### src/rtl/core_pkg.sv
// Types and constants shared by the fetch stage and its queue.
package core_pkg;

  localparam logic [31:0] INSTRUCTION_BYTES = 32'd4;

  typedef struct packed {
    logic [31:0] Pc;
    logic [31:0] Instruction;
  } fetch_entry_t;

endpackage

### src/rtl/fetch_queue.sv
// Power-of-two FIFO of fetched instructions with synchronous flush.
module fetch_queue
  import core_pkg::*;
#(
  parameter int DEPTH = 4
) (
  input  logic                   Clock,
  input  logic                   Reset,
  input  logic                   push_i,
  input  logic                   pop_i,
  input  logic                   flush_i,
  input  fetch_entry_t           entry_i,
  output fetch_entry_t           head_o,
  output logic [$clog2(DEPTH):0] count_o
);

  localparam int PW = $clog2(DEPTH);
  localparam int CW = PW + 1;

  fetch_entry_t   mem_q [DEPTH];
  logic [PW-1:0]  wr_q, rd_q;
  logic [CW-1:0]  count_q;
  logic           do_push, do_pop;

  assign do_push = push_i && (count_q != CW'(DEPTH));
  assign do_pop  = pop_i && (count_q != '0);

  always_ff @(posedge Clock) begin
    if (!Reset || flush_i) begin
      wr_q    <= '0;
      rd_q    <= '0;
      count_q <= '0;
    end else begin
      if (do_push) wr_q <= wr_q + 1'b1;
      if (do_pop)  rd_q <= rd_q + 1'b1;
      count_q <= count_q + CW'(do_push) - CW'(do_pop);
    end
  end

  // Storage is not reset; only the pointers define what is valid.
  always_ff @(posedge Clock) begin
    if (do_push && !flush_i) mem_q[wr_q] <= entry_i;
  end

  assign head_o  = mem_q[rd_q];
  assign count_o = count_q;

endmodule

### src/rtl/instruction_fetch.sv
// Fetch stage: owns the PC, speculatively issues one lookup per cycle, rewinds
// on a cache miss and queues hits for decode.
module instruction_fetch
  import core_pkg::*;
#(
  parameter logic [31:0] RESET_VECTOR = 32'h0000_0000,
  parameter int          QUEUE_DEPTH  = 4
) (
  input  logic        Clock,
  input  logic        Reset,
  output logic [31:0] InstructionAddress,
  input  logic [31:0] Instruction,
  input  logic        InstructionReady,
  input  logic        RedirectValid,
  input  logic [31:0] RedirectPc,
  output logic        DecodeValid,
  output logic [31:0] DecodeInstruction,
  output logic [31:0] DecodePc,
  input  logic        DecodeReady
);

  localparam int CW = $clog2(QUEUE_DEPTH) + 1;

  logic [31:0]  Pc_q, Pc_d;
  logic [31:0]  PendingPc_q, PendingPc_d;
  logic         PendingValid_q, PendingValid_d;
  logic         push, pop, flush, issue;
  logic [CW-1:0] count;
  logic [CW:0]  occupancy;
  fetch_entry_t push_entry, head;

  // Conservative: an in-flight lookup reserves a slot, a same-cycle pop is ignored.
  assign occupancy = {1'b0, count} + {{CW{1'b0}}, PendingValid_q};
  assign issue     = occupancy < (CW+1)'(QUEUE_DEPTH);

  always_comb begin
    Pc_d           = Pc_q;
    PendingPc_d    = PendingPc_q;
    PendingValid_d = 1'b0;
    push           = 1'b0;
    flush          = 1'b0;
    if (RedirectValid) begin
      Pc_d  = RedirectPc & ~32'h3;
      flush = 1'b1;
    end else if (PendingValid_q && !InstructionReady) begin
      // Miss: replay the pending address, squashing this cycle's lookup.
      Pc_d = PendingPc_q;
    end else begin
      push = PendingValid_q;
      if (issue) begin
        PendingValid_d = 1'b1;
        PendingPc_d    = Pc_q;
        Pc_d           = Pc_q + INSTRUCTION_BYTES;
      end
    end
  end

  always_ff @(posedge Clock) begin
    if (!Reset) begin
      Pc_q           <= RESET_VECTOR;
      PendingValid_q <= 1'b0;
      PendingPc_q    <= RESET_VECTOR;
    end else begin
      Pc_q           <= Pc_d;
      PendingValid_q <= PendingValid_d;
      PendingPc_q    <= PendingPc_d;
    end
  end

  assign push_entry = '{Pc: PendingPc_q, Instruction: Instruction};
  assign pop        = DecodeValid && DecodeReady;

  fetch_queue #(.DEPTH(QUEUE_DEPTH)) u_queue (
    .Clock   (Clock),
    .Reset   (Reset),
    .push_i  (push),
    .pop_i   (pop),
    .flush_i (flush),
    .entry_i (push_entry),
    .head_o  (head),
    .count_o (count)
  );

  assign InstructionAddress = Pc_q;
  assign DecodeValid        = (count != '0);
  assign DecodeInstruction  = head.Instruction;
  assign DecodePc           = head.Pc;

endmodule

### config.mk
export PLATFORM = asap7
export DESIGN_NAME = instruction_fetch
export DESIGN_NICKNAME = d
export VERILOG_FILES = /design/src/rtl/core_pkg.sv /design/src/rtl/fetch_queue.sv /design/src/rtl/instruction_fetch.sv
export SDC_FILE = /design/constraint.sdc
export NUM_CORES = 1
export LEC_CHECK = 0
export BUFFER_PORTS_ARGS = -buffer_cell BUFx2_ASAP7_75t_R
export CAP_MARGIN = 20
export CORE_MARGIN = 1.2
export CORE_UTILIZATION = 34
export CORNER = WC
export CTS_CLUSTER_SIZE = 14
export DETAILED_ROUTE_END_ITERATION = 10
export PLACE_DENSITY_LB_ADDON = 0.12
export SETUP_SLACK_MARGIN = 10.0
export SYNTH_ARGS = -nofsm -noshare
export SYNTH_HDL_FRONTEND = slang
export SYNTH_SLANG_ARGS = --single-unit
### constraint.sdc
# times in ps, capacitances in fF
create_clock -name Clock -period 1230 [get_ports Clock]
set_input_delay 0 -clock Clock [delete_from_list [all_inputs] [get_ports Clock]]
set_output_delay 0 -clock Clock [all_outputs]
set_load 5 [all_outputs]
# Word-level counts from Yosys, hierarchy flattened

Memories as Yosys holds them, arrays and structs flattened. A register that Yosys moved wholly into a read port is not among the register bits.
Index checks and enable logic that the tools add are counted.

Bits in registers: 72
Memory bits (writable): 256
Input port bits: 69
Output and inout port bits: 97
Word-level logic and storage cells: 45
Memories: 1

Add/sub/neg operators: 6
Order comparisons: 1
Eq/ne operators: 1
Muxes and demuxes: 11
Bitwise logic cells: 3
Reductions and logical operators: 15

Memories:

| name          | depth | bits a word | read ports | clocked after memory_dff | write ports | RTL line          | RTL |
|---|---|---|---|---|---|---|---|
| u_queue.mem_q | 4     | 64          | 1          | 1                        | 1           | fetch_queue.sv:20 | `fetch_entry_t mem_q [DEPTH];` |

Operator list:

| kind                  | count |
|---|---|
| $mux 32               | 3 |
| $add 32x3->32 const B | 1 |
| $mux 1                | 6 |
| $reduce_bool 3->1     | 2 |
| $logic_and 1x1->1     | 5 |
| $add 2x1->2 const B   | 2 |
| $add 3x1->4           | 1 |
| $lt 4x3->1 const B    | 1 |
| $mux 2                | 2 |
| $add 3x1->3           | 1 |
| $logic_not 1->1       | 3 |
| $ne 3x3->1 const B    | 1 |
| $not 1->1             | 3 |
| $reduce_and 3->1      | 1 |
| $reduce_or 3->1       | 1 |
| $sub 3x1->3           | 1 |
| $reduce_bool 2->1     | 1 |
| $reduce_or 2->1       | 1 |
| $logic_or 1x1->1      | 1 |

# Depth between registers and ports, before layout

Gate-level depths: netlist (run 1).

Depth after elaboration: 8
Mapped depth: 10
Mapped depth without buffers: 8

# Hierarchy

From an unflattened synthesis (run 1), not the netlist that was laid out.

Cells, all modules: 2,067
Area, all modules: 252.409 µm²

Modules (own cells, without submodules):

| module            | times used | cells each | area each (µm²) | sequential area each (µm²) |
|---|---|---|---|---|
| fetch_queue       | 1          | 1,551      | 193.783         | 77.274 |
| instruction_fetch | 1          | 516        | 58.626          | 18.954 |

# Worst setup path before layout (run 1)

OpenSTA, ideal clock, no wires.

Kind: register to register
Start point: register Pc_q[5], in the netlist InstructionAddress[5]
End point: register Pc_q[22], in the netlist InstructionAddress[22]
Setup time: 8.2 ps
Data arrival time: 504.4 ps
Data required time: 1,221.8 ps
Slack: 717.4 ps
Cell stages (with the launch flop): 8
Path buffers: 2
Clock period less this slack: 512.6 ps
Cell sequence: DFFHQNx1 -> OR4x2 -> OR5x1 -> BUFx6f -> OR3x1 -> AO33x2 -> AO32x1 -> BUFx3

Word-level cells in the longest chain between the ends: 4

RTL lines:

| element                | RTL line                | RTL |
|---|---|---|
| start, declared        | instruction_fetch.sv:24 | `logic [31:0] Pc_q, Pc_d;` |
| start signal, assigned | instruction_fetch.sv:64 | `Pc_q <= Pc_d;` |
| $add 32x3->32          | instruction_fetch.sv:53 | `Pc_d = Pc_q + INSTRUCTION_BYTES;` |
| $mux 32                | instruction_fetch.sv:50 | `if (issue) begin` |
| $mux 32                | instruction_fetch.sv:45 | `end else if (PendingValid_q && !InstructionReady) begin` |
| $mux 32                | instruction_fetch.sv:42 | `if (RedirectValid) begin` |

No other way between the ends. The select of a mux whose other input is x is not followed.
A chain may end at the register's enable or synchronous reset.

==> flow_summary.json, run 1 <==
{
  "internal-power_uw": 469.5,
  "preCtsSetupSlack_ps": 578.6,
  "synth_cell_types": 33,
  "finalHoldViolCount": 0,
  "setup_ws_ps": 508.6,
  "cts.clk_slew.worst_paths_ps": 20,
  "vias": 16510,
  "first_global_vias": 15480,
  "route.m3.wl_mm": 2.575,
  "layout_commonest_cell": "BUFx2",
  "p_per_area_mw_per_mm2": 2421,
  "rsz0062_at_grt": "false",
  "cts_tree": "done",
  "p_sw_uw": 176.7,
  "m2Wirelength_mm": 2.423,
  "report.power.total_uw": 649.7,
  "holdCritPathClass": "in2reg",
  "crit_end": "DecodePc[16]",
  "start_util": 0.3426,
  "antenna_cells": 0,
  "finClkSkew_ps": 15.80,
  "die_x_um": 28.47,
  "place_congestion": 0.5251,
  "syn_avg_cell_area_um2": 0.1225,
  "drive_gt1_frac": 0.4086,
  "layout_common_cells": "BUFx2 (469), DFFHQNx1 (328), AO21x1 (280), INVx1 (205), NAND2x1 (204)",
  "synth-seq-area-share": 0.4163,
  "synth.net_count": 1957,
  "timing.rr.end": "u_queue.mem_q[0][24]$_DFFE_PP_",
  "status": "complete, no violations",
  "drcViolationCount": 0,
  "clkPwrFrac": 0.323,
  "ff2ff_path_depth": 6,
  "clockBufferDepth": 3,
  "reg2reg_from": "u_queue.count_o[0]$_SDFF_PP0_",
  "drv_slew": 0,
  "fin_nets": 2271,
  "drv_cap": 0,
  "end_kind": "output pin",
  "port_buffers": 163,
  "worst_ep_arrival_time_ps": 721,
  "max_freq_mhz": 1386,
  "syn_to_final_growth_pct": 16.08,
  "cts_inserted_buffers": 27,
  "drt-total-wl_mm": 5.433,
  "power_frac_comb": 0.218,
  "synthArstFlopShare": 0,
  "nFillCells": 3450,
  "tightest_slew_ps": 268.1,
  "pwr-share-seq": 0.459,
  "cp.required_ps": 1230,
  "grtUsageTotal": 0.07940,
  "routedWlPerCell_um": 2.217,
  "min_period_ps": 721.4,
  "ys_seq_elements": 330,
  "grt-ovfl-total": 0,
  "tns_ps": 0,
  "ir_drop_mv": 0.9620,
  "postCtsSetupBuffers": 0,
  "postCtsHoldBufs": 286,
  "core_area_um2": 674.6,
  "via_per_inst": 6.736,
  "dp_hpwl_mm": 3.420,
  "fp.dieH_um": 28.47,
  "leakage_nw": 3529,
  "antenna_left": 0,
  "grt_pass1_wl_mm": 8.343,
  "critPathKind": "reg2out",
  "syn-cell-area_um2": 231.2,
  "path_max_fanout": 33,
  "r2r_slack_ps": 578,
  "cts_resized": 0,
  "die_area_um2": 810.8,
  "clk_latency_ps": 139,
  "rows": 96,
  "cts_max_level": 1,
  "period_share": 0.5865,
  "slew_headroom": 0.1623,
  "grt_max_degree": 80,
  "syn_inst": 1887,
  "setup_viol": 0,
  "switching_share": 0.2719,
  "ys.flop_type": "DFFHQNx1",
  "wl_m4_um": 340,
  "cts-root-buf": "BUFx8",
  "dr.pass1.iters": 6,
  "cp-start-kind": "flop",
  "cts_sinks": 330,
  "ys_warn_count": 1,
  "drt_iter0_drc": 324,
  "io_pins": 166
}
==> area by class of cell <==
class	instances	area, um^2	area share
clock inverter	1	0.1021	0.0003804
multi-input combinational	1163	112.1	0.4177
sequential	330	96.29	0.3588
clock buffer	37	8.952	0.03336
inverter	208	9.142	0.03407
timing repair buffer	471	34.74	0.1295
tap	241	7.028	0.02619
==> worst min path at each step <==
stage,start,to,slack [ps],cells past startpoint
6_report,Instruction[26],u_queue.mem_q[1][26]$_DFFE_PP_,8,6
3_3_place_gp,Instruction[28],u_queue.mem_q[2][28]$_DFFE_PP_,45,2
2_1_floorplan,Instruction[0],u_queue.mem_q[1][0]$_DFFE_PP_,13,1
5_1_grt,Instruction[4],u_queue.mem_q[1][4]$_DFFE_PP_,2,6
3_5_place_dp,Instruction[6],u_queue.mem_q[1][6]$_DFFE_PP_,46,2
4_1_cts,Instruction[8],u_queue.mem_q[1][8]$_DFFE_PP_,0.5,6
==> through the flow <==
step           cell area (um^2)  hold slack (ps)    util  std cells
2_1_floorplan             231.2            12.73       -       1887
3_3_place_gp              238.4            45.27  0.3534       2127
3_5_place_dp              238.4            45.53  0.3534       2127
4_1_cts                   268.3           0.4680  0.3977       2451
5_1_grt                   268.3            1.589  0.3977       2451
6_report                  268.3            7.785  0.3977       2451
==> kinds of logic after synthesis <==
logic type,synth area share
flip-flops,0.4163
adder cells (fa/ha/maj),0.0008830
XOR/XNOR,0.008325
AND/OR/NAND/NOR,0.2096
buffers and inverters,0.09890
AO/OA/AOI/OAI,0.2660
==> metal layers <==
metal | share of wire | GRT usage
M2 | 0.45 | 0.1912
M3 | 0.47 | 0.1635
M4 | 0.063 | 0.01930
M7 | 0 | 0
M5 | 0.017 | 0.01064
M6 | 0 | 0
==> power by group through the flow <==
stage | sequential [mW] | clock, mW | combinational, mW
3_5_place_dp | 0.305 | 0 | 0.131
5_1_grt | 0.299 | 0.222 | 0.149
4_1_cts | 0.298 | 0.214 | 0.144
6_report | 0.298 | 0.210 | 0.142
3_3_place_gp | 0.305 | 0 | 0.130
2_1_floorplan | 0.302 | 0 | 0.104
==> critical path: stages (launching register included) <==
cell and delay [ps]:
DFFHQNx3 164, INVx2 121, BUFx2 131, OA211x2 60, AO21x1 34, BUFx2 49
==> flip-flops by register name (all words and copies together) (netlist names), named ones only <==
name / cells
u_queue.wr_q: 2
PendingPc_q: 32
PendingValid_q: 1
u_queue.mem_q: 256
u_queue.count_o: 3
InstructionAddress: 32
u_queue.rd_q: 2
==> cells in the mapped netlist, types with 3 or more instances <==
| cell | n | share of area |
|---|---|---|
| BUFx3 | 4 | 0.0015 |
| NAND2x1 | 204 | 0.077 |
| AO32x1 | 8 | 0.0040 |
| XNOR2x2 | 12 | 0.0083 |
| DFFHQNx1 | 330 | 0.42 |
| AND2x2 | 114 | 0.043 |
| NAND3x1 | 4 | 0.0028 |
| OR5x1 | 11 | 0.0056 |
| NOR2x1 | 136 | 0.051 |
| BUFx2 | 180 | 0.057 |
| OR4x1 | 14 | 0.0062 |
| AND4x1 | 3 | 0.0013 |
| OAI21x1 | 16 | 0.0081 |
| INVx1 | 206 | 0.039 |
| AO221x1 | 9 | 0.0057 |
| OA21x2 | 136 | 0.060 |
| NOR3x1 | 3 | 0.0021 |
| AND3x1 | 20 | 0.0076 |
| AOI21x1 | 37 | 0.019 |
| AO21x1 | 280 | 0.11 |
| OA211x2 | 117 | 0.059 |
| OR2x2 | 3 | 0.0011 |
| OR3x1 | 27 | 0.010 |
No activity file was read; power rests on OpenSTA's default activity.
==> run 2, diff against run 1 <==
--- a/config.mk
+++ b/config.mk
@@ -5,6 +5,7 @@
 export SDC_FILE = /design/constraint.sdc
 export NUM_CORES = 1
 export LEC_CHECK = 0
+export ABC_AREA = 1
 export BUFFER_PORTS_ARGS = -buffer_cell BUFx2_ASAP7_75t_R
 export CAP_MARGIN = 20
 export CORE_MARGIN = 1.2
==> constraint.sdc (replaced) <==
# times in ps, capacitances in fF
create_clock -name Clock -period 755 [get_ports Clock]
set_input_delay 0 -clock Clock [delete_from_list [all_inputs] [get_ports Clock]]
set_output_delay 0 -clock Clock [all_outputs]
set_load 5 [all_outputs]
==> run 2 against run 1 <==
Critical path depth rose by 1. Sequential share of layout area fell by 0.21 points. Clock skew fell by 2.2 ps. Non-clock buffer count rose by 61. Worst hold slack improved by 0.46 ps. Cell count rose by 0.20%. Register-to-register slack got worse by 450 ps. Die area fell by 0.73%. Via count fell by 1.4%. Routed wire length fell by 1.6%. Core utilization rose by 0.82 points. Sequential power rose by 66%. Largest cell class unchanged. Highest routed layer unchanged.
==> flow_summary.json, run 2 <==
{
  "io_pins": 166,
  "cts.clk_slew.worst_paths_ps": 19,
  "core_area_um2": 664.8,
  "syn_inst": 1776,
  "grt-ovfl-total": 0,
  "min_period_ps": 704.3,
  "cts_max_level": 1,
  "layout_common_cells": "AO21x1 (562), BUFx2 (518), DFFHQNx1 (328), NOR2x1 (315), NAND2x1 (114)",
  "port_buffers": 163,
  "drv_slew": 0,
  "placed_area_um2": 236.3,
  "rsz0062_at_grt": "false",
  "max_freq_mhz": 1420,
  "leakage_nw": 3369,
  "first_global_vias": 15390,
  "dr.pass1.iters": 4,
  "holdWs_ps": 8.244,
  "synthArstFlopShare": 0,
  "slew_headroom": 0.2410,
  "die_area_um2": 804.9,
  "syn_avg_cell_area_um2": 0.1291,
  "synthTopCellsByArea": "DFFHQNx1 (42%), AO21x1 (21%), NOR2x1 (12%)",
  "clk_latency_ps": 139,
  "cp.required_ps": 755,
  "synth_compound_area_frac": 0.3017,
  "end_kind": "output pin",
  "setup_viol": 0,
  "clkPwrFrac": 0.317,
  "drcViolationCount": 0,
  "synthSimpleGateAreaFrac": 0.1829,
  "finClkSkew_ps": 13.57,
  "pwr-share-seq": 0.456,
  "fin_cells": 2456,
  "worst_ep_arrival_time_ps": 704,
  "ir_drop_mv": 1.909,
  "fp.dieH_um": 28.37,
  "drive_gt1_frac": 0.3237,
  "cts_tree": "done",
  "path_max_fanout": 49,
  "ys.flop_type": "DFFHQNx1",
  "synth_top_area_cell": "DFFHQNx1",
  "antenna_left": 0,
  "cts_inserted_buffers": 27,
  "holdCritPathClass": "in2reg",
  "power_frac_comb": 0.226,
  "reg2reg_from": "PendingValid_q$_SDFF_PP0_",
  "status": "complete, no violations",
  "period_share": 0.9329,
  "dp_hpwl_mm": 3.440,
  "p_per_area_mw_per_mm2": 4010,
  "dp_cells": 2082,
  "synth.net_count": 1846,
  "rows": 95,
  "drt_iter0_drc": 282,
  "place_congestion": 0.5309,
  "synth_comb_area_leader": "compound AO/OA/AOI/OAI gates",
  "tns_ps": 0,
  "cts_resized": 0,
  "start_util": 0.3449,
  "timing.rr.end": "u_queue.mem_q[1][22]$_DFFE_PP_",
  "synth_most_common_cell": "AO21x1",
  "switching_share": 0.2728,
  "ys_warn_count": 1,
  "crit_end": "DecodePc[15]",
  "finalHoldViolCount": 0,
  "p_sw_uw": 295.3,
  "drt-total-wl_mm": 5.347,
  "synth-seq-area-share": 0.4196,
  "die_x_um": 28.37,
  "via_per_inst": 6.628,
  "netlist.area_leader.share": 0.4196,
  "top_register": "u_queue.mem_q",
  "vias": 16280,
  "grtUsageTotal": 0.07806,
  "ff2ff_path_depth": 8,
  "r2r_slack_ps": 127,
  "grt_pass1_wl_mm": 8.168,
  "synth-xor-area-share": 0.01119,
  "critPathKind": "reg2out",
  "antenna_cells": 0,
  "clockBufferDepth": 3,
  "synth_fa_ha_area_frac": 0.0008901,
  "syn_to_final_growth_pct": 17.69,
  "syn-cell-area_um2": 229.3,
  "grt_max_degree": 55,
  "cts_sinks": 330,
  "tightest_slew_ps": 242.9,
  "synth_cell_types": 26,
  "ys_seq_elements": 330,
  "fin_nets": 2279,
  "cp-start-kind": "flop",
  "design_area_um2": 269.9,
  "drv_cap": 0,
  "cts-root-buf": "BUFx8",
  "internal-power_uw": 783.5,
  "synthTopCellsByCount": "AO21x1 (562), DFFHQNx1 (330), NOR2x1 (315), NAND2x1 (114), OA21x2 (98)",
  "layout_commonest_cell": "AO21x1",
  "largest_reg_flops": 256,
  "routedWlPerCell_um": 2.177
}
## run 2: changes by cell type in the layout (fill, tap and decap cells not counted), sizes merged, moves of 15 or more
cell,change
AO21,+291
AND2,-105
OR3,-26
OAI21,+15
INV,-118
OA211,-117
NOR2,+179
XOR2,+15
OA21,-38
NAND2,-87
OR4,-15
BUF,+60
## run 2: logic make-up (layout without fill, tap and decap cells)
group	Yosys count	count (layout)
buffers and inverters	217	659
xor gates and xnor gates	16	16
AOI/OAI and AO/OA	747	747
adders and majority gates	1	1
and+or+nand+nor	465	465
DFF	330	330
## run 2: power groups by stage
stage	Sequential (mW)	Clock (mW)	Combinational [mW]
after floorplan	0.503	0	0.179
after global placement	0.506	0	0.222
after detailed placement	0.506	0	0.222
after CTS	0.494	0.351	0.247
after global routing	0.496	0.364	0.258
final	0.494	0.343	0.245
## run 2: metal layers
metal  global-route usage  wire length [um]
M4                0.01972               356
M6                      0                 0
M3                 0.1601              2508
M2                 0.1884              2374
M5                0.01014               107
M7                      0                 0
## run 2: worst min-delay path by stage
stage | start | end | slack [ps] | cells past startpoint
2_1_floorplan | Instruction[10] | u_queue.mem_q[0][10]$_DFFE_PP_ | 13 | 1
5_1_grt | Instruction[6] | u_queue.mem_q[3][6]$_DFFE_PP_ | 0.5 | 6
3_3_place_gp | RedirectPc[18] | InstructionAddress[18]$_SDFFE_PN0P_ | 43 | 3
6_report | Instruction[6] | u_queue.mem_q[3][6]$_DFFE_PP_ | 8 | 6
4_1_cts | Instruction[21] | u_queue.mem_q[1][21]$_DFFE_PP_ | 0.05 | 6
3_5_place_dp | RedirectPc[11] | InstructionAddress[11]$_SDFFE_PN0P_ | 43 | 3
## run 2: repair_timing
action,CTS,global route
hold buffers,334,2
setup buffers,0,0
hold endpoints to repair,170,5
## run 2: worst max-delay path: stages, from the launching register on
cell and delay [ps]:
DFFHQNx3 170, INVx4 109, BUFx5 109, AO21x1 43, AO21x1 27, NAND2x1 23, BUFx2 47
## run 2: final cells by class
cell class,instances,area (um^2)
Fill cell,3309,395.0
Multi-Input combinational cell,1229,113.9
Sequential cell,330,96.29
Timing Repair Buffer,532,39.61
Clock buffer,36,8.879
Tap cell,238,6.940
Inverter,89,4.010
Clock inverter,2,0.2479
## run 2: metrics by stage
| step | util | power (mW) | worst slack (ps) |
|---|---|---|---|
| floorplan | - | 0.6818 | 298.7 |
| global placement | 0.3554 | 0.7272 | 166.5 |
| detailed placement | 0.3554 | 0.7280 | 162.0 |
| CTS | 0.4057 | 1.092 | 48.50 |
| global route | 0.4059 | 1.117 | 19.98 |
| finish | 0.4059 | 1.082 | 50.67 |
